==> src/rtl/barker_pkg.sv <==
// rtl/barker_pkg.sv - shared Barker code constants and sizing helper
//   BARKER_11, BARKER_13 : reference codes, MSB is the first chip on the wire
//   score_width(len)     : bits needed to hold a match count of 0..len
package barker_pkg;

  localparam logic [10:0] BARKER_11 = 11'b11100010010;
  localparam logic [12:0] BARKER_13 = 13'b1111100110101;

  function automatic int score_width(input int len);
    return $clog2(len + 1);
  endfunction

endpackage

==> src/rtl/barker_popcount.sv <==
// rtl/barker_popcount.sv - combinational population count
//   bits : W-bit input vector
//   ones : number of set bits in bits, 0..W
module barker_popcount #(
  parameter int W = 11
) (
  input  logic [W-1:0]             bits,
  output logic [$clog2(W+1)-1:0]   ones
);

  localparam int OW = $clog2(W + 1);

  always_comb begin
    ones = '0;
    for (int i = 0; i < W; i++) begin
      ones = ones + OW'(bits[i]);
    end
  end

endmodule

==> src/rtl/barker_stream_correlator.sv <==
// rtl/barker_stream_correlator.sv - sliding-window code correlator on a chip stream
//   i_clk, i_rst                       : clock, synchronous active-high reset
//   s_tdata/s_tvalid/s_tlast/s_tready  : input chip stream
//   m_tdata                            : match count of the window ending at this chip
//   m_tuser                            : [0] positive hit, [1] inverted hit
//   m_tlast/m_tvalid/m_tready          : output beat framing and handshake
//   o_hit_count                        : saturating count of delivered positive hits
module barker_stream_correlator
  import barker_pkg::*;
#(
  parameter int                  CODE_LEN   = 11,
  parameter logic [CODE_LEN-1:0] CODE       = BARKER_11,
  parameter int                  THRESHOLD  = CODE_LEN,
  parameter bit                  INV_DETECT = 1'b1,
  parameter int                  SCORE_W    = score_width(CODE_LEN)
) (
  input  logic               i_clk,
  input  logic               i_rst,
  input  logic               s_tdata,
  input  logic               s_tvalid,
  input  logic               s_tlast,
  output logic               s_tready,
  output logic [SCORE_W-1:0] m_tdata,
  output logic [1:0]         m_tuser,
  output logic               m_tlast,
  output logic               m_tvalid,
  input  logic               m_tready,
  output logic [15:0]        o_hit_count
);

  if (CODE_LEN < 2 || CODE_LEN > 64) begin : g_bad_code_len
    $error("barker_stream_correlator: CODE_LEN %0d outside 2..64", CODE_LEN);
  end
  if (THRESHOLD < 1 || THRESHOLD > CODE_LEN) begin : g_bad_threshold
    $error("barker_stream_correlator: THRESHOLD %0d outside 1..CODE_LEN", THRESHOLD);
  end

  localparam logic [SCORE_W-1:0] LEN_S = SCORE_W'(CODE_LEN);
  localparam logic [SCORE_W-1:0] THR_S = SCORE_W'(THRESHOLD);
  localparam logic [SCORE_W-1:0] INV_S = SCORE_W'(CODE_LEN - THRESHOLD);

  logic                adv;
  logic                accept;
  // The oldest chip falls out of the window on every shift, so only the
  // newest CODE_LEN-1 chips need to be kept between beats.
  logic [CODE_LEN-2:0] hist;
  logic [CODE_LEN-1:0] window_next;
  logic [SCORE_W-1:0]  fill;
  logic [SCORE_W-1:0]  fill_next;

  logic                s1_valid;
  logic                s1_last;
  logic                s1_full;
  logic [CODE_LEN-1:0] s1_window;

  logic [SCORE_W-1:0]  mismatches;
  logic [SCORE_W-1:0]  score;
  logic                hit_pos;
  logic                hit_inv;

  // Both stages move together whenever the output register can be emptied.
  assign adv         = ~m_tvalid | m_tready;
  assign s_tready    = adv & ~i_rst;
  assign accept      = s_tvalid & s_tready;
  assign window_next = {hist, s_tdata};
  assign fill_next   = (fill == LEN_S) ? LEN_S : fill + SCORE_W'(1);

  // Window and fill only change on an accepting edge, so a stalled tlast
  // beat cannot clear the frame early.
  always_ff @(posedge i_clk) begin
    if (i_rst) begin
      hist <= '0;
      fill <= '0;
    end else if (accept) begin
      if (s_tlast) begin
        hist <= '0;
        fill <= '0;
      end else begin
        hist <= window_next[CODE_LEN-2:0];
        fill <= fill_next;
      end
    end
  end

  always_ff @(posedge i_clk) begin
    if (i_rst) begin
      s1_valid  <= 1'b0;
      s1_last   <= 1'b0;
      s1_full   <= 1'b0;
      s1_window <= '0;
    end else if (adv) begin
      s1_valid <= accept;
      if (accept) begin
        s1_window <= window_next;
        s1_last   <= s_tlast;
        s1_full   <= (fill_next == LEN_S);
      end
    end
  end

  barker_popcount #(
    .W (CODE_LEN)
  ) u_popcount (
    .bits (s1_window ^ CODE),
    .ones (mismatches)
  );

  assign score   = LEN_S - mismatches;
  assign hit_pos = s1_full & (score >= THR_S);
  assign hit_inv = s1_full & INV_DETECT & (score <= INV_S);

  always_ff @(posedge i_clk) begin
    if (i_rst) begin
      m_tvalid <= 1'b0;
      m_tdata  <= '0;
      m_tuser  <= 2'b00;
      m_tlast  <= 1'b0;
    end else if (adv) begin
      m_tvalid <= s1_valid;
      if (s1_valid) begin
        m_tdata <= score;
        m_tuser <= {hit_inv, hit_pos};
        m_tlast <= s1_last;
      end
    end
  end

  always_ff @(posedge i_clk) begin
    if (i_rst) begin
      o_hit_count <= '0;
    end else if (m_tvalid & m_tready & m_tuser[0] & (o_hit_count != 16'hFFFF)) begin
      o_hit_count <= o_hit_count + 16'd1;
    end
  end

endmodule

==> config.mk <==
export PLATFORM = ihp-sg13g2
export DESIGN_NAME = barker_stream_correlator
export DESIGN_NICKNAME = d
export VERILOG_FILES = /design/src/rtl/barker_pkg.sv /design/src/rtl/barker_popcount.sv /design/src/rtl/barker_stream_correlator.sv
export SDC_FILE = /design/constraint.sdc
export NUM_CORES = 1
export LEC_CHECK = 0
export BUFFER_PORTS_ARGS = -buffer_cell sg13g2_buf_2
export CORE_AREA = 18 18 207 135
export CTS_BUF_LIST = sg13g2_buf_8
export CTS_CLUSTER_DIAMETER = 60
export DETAILED_ROUTE_END_ITERATION = 6
export DIE_AREA = 0 0 225 153
export PLACE_DENSITY = 0.5
export SYNTH_ARGS = -nofsm -noshare
export SYNTH_HDL_FRONTEND = slang
export SYNTH_HIERARCHICAL = 1
export SYNTH_SLANG_ARGS = --single-unit
==> constraint.sdc <==
create_clock -name i_clk -period 3.9 [get_ports i_clk]
set_input_delay 0.78 -clock i_clk [delete_from_list [all_inputs] [get_ports i_clk]]
set_output_delay 0.78 -clock i_clk [all_outputs]
set_load 0.05 [all_outputs]
==> results of run 1 <==
## cell usage in the layout, fill, tap and decap left out, types with 9 or more instances in the layout
cell	instances
a21oi_1	54
buf_1	17
buf_2	30
buf_8	9
dfrbpq_1	52
inv_1	18
nand2_1	58
nand3_1	21
nor2_1	23
nor2b_1	9
nor3_1	13
o21ai_1	9
tiehi	52
xnor2_1	12
## worst paths after layout
kind / from / to / slack (ps) / cells after the start
max: s1_window[1]$_SDFFE_PP0P_ / m_tuser[0]$_SDFFE_PP0P_ / 1820 / 13
min: s1_window[4]$_SDFFE_PP0P_ / s1_window[4]$_SDFFE_PP0P_ / 290 / 2
max reg2reg: s1_window[1]$_SDFFE_PP0P_ / m_tuser[0]$_SDFFE_PP0P_ / 1820 / 13
min reg2reg: s1_window[4]$_SDFFE_PP0P_ / s1_window[4]$_SDFFE_PP0P_ / 290 / 2
## per-layer routing
metal	routed length [um]	vias to the layer above	global-route usage
Metal1	-	1350	-
Metal3	5340	20	0.0789
Metal5	0	-	0
Metal2	4510	1123	0.0815
Metal4	71	0	0
## logic make-up (layout without fill, tap and decap cells)
logic type	after synthesis	count (layout)	share of synthesized area
AO/OA/AOI/OAI	72	72	0.130
XOR/XNOR	17	17	0.0470
buffers and inverters	30	75	0.0428
flip-flops	52	52	0.485
multiplexers	5	5	0.0173
other	1	52	0.00138
AND/OR/NAND/NOR	165	165	0.277
## state kept, by name, indices dropped and copies added, names as in the netlist
name,count
s1_window,11
m_tdata,4
s1_valid,1
m_tuser,2
s1_last,1
hist,10
o_hit_count,16
s1_full,1
m_tlast,1
fill,4
m_tvalid,1
## power by group
| part | total, W | internal (W) | switching (W) |
|---|---|---|---|
| Clock | 0.000305 | 0.000173 | 0.000132 |
| Sequential | 0.000731 | 0.000729 | 0.00000270 |
| Combinational | 0.0000598 | 0.0000172 | 0.0000426 |
| Total | 0.00110 | 0.000919 | 0.000177 |
## cell type report
class | count | area share
clock buffer | 9 | 0.0347
multi-input combinational | 259 | 0.405
clock inverter | 4 | 0.00356
timing repair buffer | 47 | 0.0647
inverter | 15 | 0.0137
sequential | 52 | 0.417
tie | 52 | 0.0618
## worst register-to-register path, delay by kind of cell (launching register included)
| family | cells | stage delay, ps |
|---|---|---|
| AND/OR/NAND/NOR | 3 | 250 |
| XOR/XNOR | 4 | 810 |
| buffers and inverters | 1 | 50 |
| flip-flops | 1 | 180 |
| AO/OA/AOI/OAI | 5 | 670 |
## stage by stage
| step | cell area, um^2 | hold slack, ps | instances |
|---|---|---|---|
| 6_report | 6110 | 295 | 438 |
| 5_1_grt | 6110 | 313 | 438 |
| 3_3_place_gp | 5880 | 289 | 425 |
| 2_1_floorplan | 5620 | 273 | 393 |
| 4_1_cts | 6110 | 297 | 438 |
| 3_5_place_dp | 5880 | 288 | 425 |
==> results_dict.tcl, run 1 <==
set metrics [dict create \
    cp-start-kind "flop" \
    grt_antenna_before_repair 0 \
    cts_sinks 52 \
    drive_gt1_frac 0.103 \
    syn_to_final_growth_pct 16.3 \
    critPathMaxStageDelay_ps 310 \
    avgSynthCellArea_um2 15.4 \
    fin_util 0.286 \
    synth_largest_area_cell "dfrbpq_1" \
    finalWirelength_um 9920 \
    drtAntennaViolNets 0 \
    tap_cells 0 \
    die_h_um 153 \
    p_leak_nw 968 \
    hold_path.class "reg -> reg" \
    synthCells 342 \
    syn_area_um2 5250 \
    dp_hpwl_um 7930 \
    dr_total_vias 2493 \
    fin_setup_tns_ps 0 \
    tightest_slew_ps 466 \
    antenna_cells 0 \
    period_share 0.534 \
    ios 31 \
    grt_max_degree 9 \
    core_um2 21400 \
    rsz0062_at_grt "no" \
    fill_cells 1475 \
    grt_usage 0.0402 \
    finalWeightedCongestion 0.489 \
    cp-end-kind "flop" \
    grt_pass1_vias 2645 \
    cts_buffers 9 \
    grt_pass1_wl_um 16100 \
    drv_fanout 0 \
    rows 30 \
    overflow 0 \
    max_freq_mhz 480 \
    synth_common_cells "58 x nand2_1, 54 x a21oi_1, 52 x dfrbpq_1, 23 x nor2_1, 21 x nand3_1" \
    htreeDepth 3 \
    ys_seq_area_frac 0.485 \
    outcome "finished, final reports clean" \
    crit_chain "inv_1 -> xor2_1 -> xor2_1 -> xnor2_1 -> xor2_1 -> nor2_1 -> a22oi_1 -> o21ai_1 -> a221oi_1 -> nor4_1 -> a21o_1 -> nand3_1 -> a21oi_1" \
    vdd_drop_max_mv 4.97 \
    path_max_fanout 5 \
    initial_core_util 0.246 \
    postCtsHoldBufs 0 \
    maxCapViolCount 0 \
    io_buffer_count 30 \
    dieArea_um2 34400 \
    arrival_ps 2140 \
    finalNetCount 442 \
    drc 0 \
    crit_slowest_cell "a221oi_1" \
    critPathTopFamily "XOR/XNOR gates" \
    total_power_w 0.00110 \
    synth_area_leaders "dfrbpq_1 48%, a21oi_1 9.3%, nand2_1 8.0%" \
    tritoncts "built" \
    powerDensity_nw_per_um2 179 \
    dp_slack_ps 1820 \
    finalSetupViolations 0 \
    min_period_ps 2080 \
    cts_resized 0 \
    synth-main-ff-cell "dfrbpq_1" \
    root_buffer "buf_8" \
    slew_headroom 0.814 \
    drt-pass1-iter-count 4 \
    multi_input_area_um2 2470 \
    viasPerCell 5.69 \
    ys_types 33 \
    critical_path_buf_inv_count 1 \
    path_class "reg -> reg" \
    final_max_slew_viol_count 0 \
    synth.most_common_cell "nand2_1" \
    cp_common_cell "xor2_1" \
    clock_path_buffers 2 \
    dieWidth_um 225 \
    avgRoutedWirePerCell_um 22.6 \
    yosysWarnings 4 \
    setup_ws_ps 1820 \
    clock_skew_ps 3.07 \
    cts_setup_buffers 0 \
    drt-initial-drc-count 84 \
    synth_top_area_frac 0.485 \
    synth_seq_cells 52 \
    regArea_um2 2550 \
    clk_pin_slew_ps 30 \
    crit_required_ps 3950 \
    hold_viol 0 \
    clk_latency_ps 180 \
]
Power figures use the tool's default switching activity.
==> run 2: changes to the inputs <==
--- a/config.mk
+++ b/config.mk
@@ -11,7 +11,7 @@
 export CTS_CLUSTER_DIAMETER = 60
 export DETAILED_ROUTE_END_ITERATION = 6
 export DIE_AREA = 0 0 225 153
-export PLACE_DENSITY = 0.5
+export PLACE_DENSITY = 0.51
 export SYNTH_ARGS = -nofsm -noshare
 export SYNTH_HDL_FRONTEND = slang
 export SYNTH_HIERARCHICAL = 1
==> constraint.sdc (replaced) <==
create_clock -name i_clk -period 1.7 [get_ports i_clk]
set_input_delay 0.34 -clock i_clk [delete_from_list [all_inputs] [get_ports i_clk]]
set_output_delay 0.34 -clock i_clk [all_outputs]
set_load 0.05 [all_outputs]
==> run 2 against run 1 <==
Net effect:
- the run now ends with setup timing unresolved
- clock power rose by 140%
- sequential share of layout area fell by 2.7 points
- fmax rose by 9.8%
==> results_dict.tcl, run 2 (synthesized netlist as in run 1, its figures left out) <==
set metrics [dict create \
    outcome "complete, but fails checks" \
    violations "setup timing" \
    min-delay-start "hist[9]$_SDFFE_PP0P_" \
    design_area_um2 6540 \
    holdPathStages 2 \
    hold_path.class "reg -> reg" \
    r2r-start "s1_window[1]$_SDFFE_PP0P_" \
    setup_ws_ps -195 \
    dieArea_um2 34400 \
    postCtsHoldBufs 0 \
    crit_required_ps 1750 \
    drc 0 \
    cts_buffers 9 \
    viasPerCell 5.42 \
    hold_viol 0 \
    ios 31 \
    finalSetupViolations 5 \
    largest_reg_flops 16 \
    cts_sinks 52 \
    grt_pass1_vias 2746 \
    maxCapViolCount 0 \
    drtAntennaViolNets 0 \
    htreeDepth 3 \
    multi_input_area_um2 2510 \
    syn_to_final_growth_pct 24.5 \
    avgRoutedWirePerCell_um 21.0 \
    fill_cells 1438 \
    rr_worst_depth 15 \
    routed-wl-metal3_um 5520 \
    dieWidth_um 225 \
    tritoncts "built" \
    grt_max_degree 9 \
    overflow 0 \
    arrival_ps 1940 \
    final_max_slew_viol_count 0 \
    rsz0062_at_grt "yes" \
    cp-end-kind "flop" \
    reg_top3 "o_hit_count (16), s1_window (11), hist (10)" \
    dp_cells 466 \
    finalWirelength_um 10200 \
    vdd_drop_max_mv 18.0 \
    min_period_ps 1900 \
    clock_path_buffers 2 \
    final_common_cell "buf_1" \
    drt-initial-drc-count 113 \
    powerDensity_nw_per_um2 391 \
    dr_total_vias 2647 \
    dpl_cell_area_um2 6190 \
    drive_gt1_frac 0.127 \
    period_share 1.11 \
    drt-pass1-iter-count 4 \
    core_um2 21400 \
    finalWeightedCongestion 0.478 \
    stdcell_count 488 \
    max_freq_mhz 528 \
    path_class "reg -> reg" \
    p_leak_nw 950 \
    clk_pin_slew_ps 30 \
    antenna_cells 0 \
    grt_usage 0.0404 \
    cp-start-kind "flop" \
    initial_core_util 0.246 \
    tightest_slew_ps 352 \
    clock_skew_ps 4.17 \
    r2r_end "m_tuser[0]$_SDFFE_PP0P_" \
    metal4_length_um 189 \
    grt_pass1_wl_um 16000 \
    routed.top_layer "Metal4" \
    drv_fanout 0 \
    hold-path-endpoint "hist[9]$_SDFFE_PP0P_" \
    grt_antenna_before_repair 0 \
    io_buffer_count 30 \
    regArea_um2 2550 \
    wl_metal2_um 4520 \
    regMostFlops "o_hit_count" \
    clk_latency_ps 180 \
    slew_headroom 0.860 \
    finalNetCount 492 \
    rows 30 \
    root_buffer "buf_8" \
    path_max_fanout 5 \
    final_cell_mix "60 x buf_1, 58 x nand2_1, 53 x a21oi_1, 52 x tiehi, 50 x dfrbpq_1" \
    tap_cells 0 \
    die_h_um 153 \
    rrSetupSlack_ps -200 \
    dp_hpwl_um 8040 \
]
-- run 2: critical path: stages (launching register included) --
cell and delay (ps):
dfrbpq_2 190, inv_4 30, xor2_1 170, xor2_1 140, buf_1 110, and4_1 90
nor4_2 120, a21o_1 140, a22oi_1 50, o21ai_1 120, a221oi_1 110, buf_2 130
nor4_2 120, a21o_1 100, nand3_1 70, a21oi_1 80
-- run 2: timing repair --
action / 4_1_cts / 5_1_grt
setup buffers: 3 / 6
setup endpoints to repair: 5 / 6
pin swaps: 9 / 12
gates resized for setup: 4 / 8
-- run 2: how the worst max path moves through the flow --
stage / start / to / slack, ps / depth (start not counted)
after floorplan: s1_window[1]$_SDFFE_PP0P_ / m_tuser[0]$_SDFFE_PP0P_ / -110 / 13
after global placement: s1_window[1]$_SDFFE_PP0P_ / m_tuser[0]$_SDFFE_PP0P_ / -140 / 14
after detailed placement: s1_window[1]$_SDFFE_PP0P_ / m_tuser[0]$_SDFFE_PP0P_ / -240 / 14
after CTS: s1_window[1]$_SDFFE_PP0P_ / m_tuser[0]$_SDFFE_PP0P_ / -220 / 14
after global routing: s1_window[2]$_SDFFE_PP0P_ / m_tdata[3]$_SDFFE_PP0P_ / -390 / 13
final: s1_window[1]$_SDFFE_PP0P_ / m_tuser[0]$_SDFFE_PP0P_ / -200 / 15
-- run 2: final cells by class --
type,instances,area share
clock inverters,4,0.00333
repair buffers,97,0.119
multi-input cells,259,0.384
flip-flops and latches,52,0.390
tie cells,52,0.0577
inverters,15,0.0139
clock buffers,9,0.0325
-- run 2: layer usage --
layer | GRT usage | up-vias
Metal1 | - | 1457
Metal2 | 0.0784 | 1154
Metal3 | 0.0820 | 36
Metal4 | 0 | 0
Metal5 | 0 | -
-- run 2: per-stage QoR --
stage	setup slack [ps]	setup TNS [ps]	hold WS [ps]	total power, W	utilization
after floorplan	-110	-254	273	0.00179	-
after global placement	-136	-399	289	0.00184	0.289
after detailed placement	-243	-816	291	0.00184	0.289
after CTS	-221	-803	300	0.00257	0.302
after global routing	-388	-1690	314	0.00265	0.306
final	-195	-792	296	0.00256	0.306
-- run 2: report_power, final --
group	switching [W]	total [W]	internal, W
clock network	0.000323	0.000721	0.000397
registers	0.00000570	0.00168	0.00167
logic	0.000105	0.000161	0.0000557
total	0.000434	0.00256	0.00212
==> run 3: changes to the inputs <==
--- a/config.mk
+++ b/config.mk
@@ -12,6 +12,7 @@
 export DETAILED_ROUTE_END_ITERATION = 6
 export DIE_AREA = 0 0 225 153
 export PLACE_DENSITY = 0.51
+export RECOVER_POWER = 100
 export SYNTH_ARGS = -nofsm -noshare
 export SYNTH_HDL_FRONTEND = slang
 export SYNTH_HIERARCHICAL = 1
==> run 3 against run 2 <==
Net effect:
- the flow still finishes with violations (setup timing)
- clock skew down 0.76 ps
- power down 0.20%
- final cell count unchanged
- cell area down 1.3%
- sequential power about the same
- hold slack about the same
- sequential cell count unchanged
- sequential share of layout area up 0.50 points
- clock-buffer cell count unchanged
- first-iteration DRC count down 7.1%
- register-to-register slack about the same
==> results_dict.tcl, run 3 (synthesized netlist as in run 1, its figures left out) <==
set metrics [dict create \
    clk_latency_ps 180 \
    dp_hpwl_um 8040 \
    io_buffer_count 30 \
    design_area_um2 6460 \
    period_share 1.12 \
    stdcell_count 488 \
    fin_setup_tns_ps -812 \
    drc 0 \
    drv_fanout 0 \
    powerDensity_nw_per_um2 395 \
    grt_max_degree 9 \
    rrSetupSlack_ps -200 \
    die_h_um 153 \
    fill_cells 1449 \
    overflow 0 \
    reg_top3 "o_hit_count (16), s1_window (11), hist (10)" \
    avgRoutedWirePerCell_um 21.0 \
    finalNetCount 492 \
    p_leak_nw 951 \
    hold_path.class "reg -> reg" \
    outcome "complete, but fails checks" \
    ios 31 \
    grt_antenna_before_repair 0 \
    viasPerCell 5.42 \
    dr_total_vias 2646 \
    largest_reg_flops 16 \
    root_buffer "buf_8" \
    path_class "reg -> reg" \
    path_max_fanout 5 \
    syn_to_final_growth_pct 22.9 \
    grt_usage 0.0404 \
    antenna_cells 0 \
    final_common_cell "buf_1" \
    holdWs_ps 296 \
    finalSetupViolations 5 \
    clock_skew_ps 3.41 \
    grt_pass1_vias 2746 \
    drt-pass1-iter-count 4 \
    vdd_drop_max_mv 4.78 \
    finalWirelength_um 10200 \
    max_freq_mhz 526 \
    tightest_slew_ps 453 \
    tap_cells 0 \
    dieWidth_um 225 \
    drive_gt1_frac 0.0615 \
    slew_headroom 0.819 \
    crit_required_ps 1750 \
    drt-initial-drc-count 105 \
    grt_pass1_wl_um 16000 \
    setup_ws_ps -199 \
    finalWeightedCongestion 0.478 \
    final_cell_mix "88 x buf_1, 58 x nand2_1, 53 x a21oi_1, 52 x tiehi, 50 x dfrbpq_1" \
    hold_viol 0 \
    rows 30 \
    htreeDepth 3 \
    tritoncts "built" \
    min_period_ps 1900 \
    cts_sinks 52 \
    arrival_ps 1950 \
    initial_core_util 0.246 \
    dp_cells 466 \
    cts_buffers 9 \
    violations "setup timing" \
    drtAntennaViolNets 0 \
    cp-end-kind "flop" \
    dieArea_um2 34400 \
    final_max_slew_viol_count 0 \
    clock_path_buffers 2 \
    clk_pin_slew_ps 30 \
    rsz0062_at_grt "yes" \
    regMostFlops "o_hit_count" \
    core_um2 21400 \
    maxCapViolCount 0 \
    cp-start-kind "flop" \
    dpl_cell_area_um2 6190 \
]
-- run 3: changes by cell type in the layout (fill, tap and decap cells not counted) --
cell	before	now
nor4_1	6	7
buf_2	36	9
nor3_2	3	1
nor3_1	11	13
inv_2	2	1
buf_4	1	0
buf_1	60	88
inv_1	16	17
nor4_2	3	2
-- run 3: layout make-up --
cell class | count | area [um^2] | area share
repair buffers | 97 | 720 | 0.112
multi-input cells | 259 | 2490 | 0.385
clock buffers | 9 | 212 | 0.0329
clock inverters | 4 | 21.8 | 0.00337
tie cells | 52 | 377 | 0.0584
flip-flops and latches | 52 | 2550 | 0.395
inverters | 15 | 88.9 | 0.0138
-- run 3: worst max-delay path: stages, from the launching register on --
cell and delay, ps:
dfrbpq_2 190, inv_4 30, xor2_1 170, xor2_1 140
buf_1 110, and4_1 90, nor4_2 120, a21o_1 140
a22oi_1 50, o21ai_1 120, a221oi_1 110, buf_2 130
nor2b_1 60, nand4_1 120, or2_1 140, a21oi_2 60
-- run 3: report_power, final --
part	total, W	internal, W	switching, W
Combinational	0.000158	0.0000524	0.000106
Clock	0.000718	0.000397	0.000320
Sequential	0.00168	0.00167	0.00000564
-- run 3: final timing paths --
check | from | end | cells after the start
setup / recovery | s1_window[1]$_SDFFE_PP0P_ | m_tuser[1]$_SDFFE_PP0P_ | 15
hold / removal | hist[9]$_SDFFE_PP0P_ | hist[9]$_SDFFE_PP0P_ | 2
setup reg to reg | s1_window[1]$_SDFFE_PP0P_ | m_tuser[1]$_SDFFE_PP0P_ | 15
hold reg to reg | hist[9]$_SDFFE_PP0P_ | hist[9]$_SDFFE_PP0P_ | 2
-- run 3: what timing repair did --
item	CTS	global route
setup endpoints to repair	5	6
pin swaps	9	12
hold buffers	0	0
setup buffers	3	6
resized for setup	4	8
-- run 3: per-layer routing --
layer   vias up  wire length (um)  track usage
Metal1     1455                 -            -
Metal2     1159              4610       0.0784
Metal3       32              5520       0.0820
Metal4        0               105            0
Metal5        -                 0            0
-- run 3: stage by stage --
step | util | setup slack (ps) | total power [W]
after floorplan | - | -110 | 0.00179
after global placement | 0.289 | -136 | 0.00184
after detailed placement | 0.289 | -243 | 0.00184
after CTS | 0.302 | -221 | 0.00257
after global routing | 0.302 | -388 | 0.00265
final | 0.302 | -199 | 0.00255
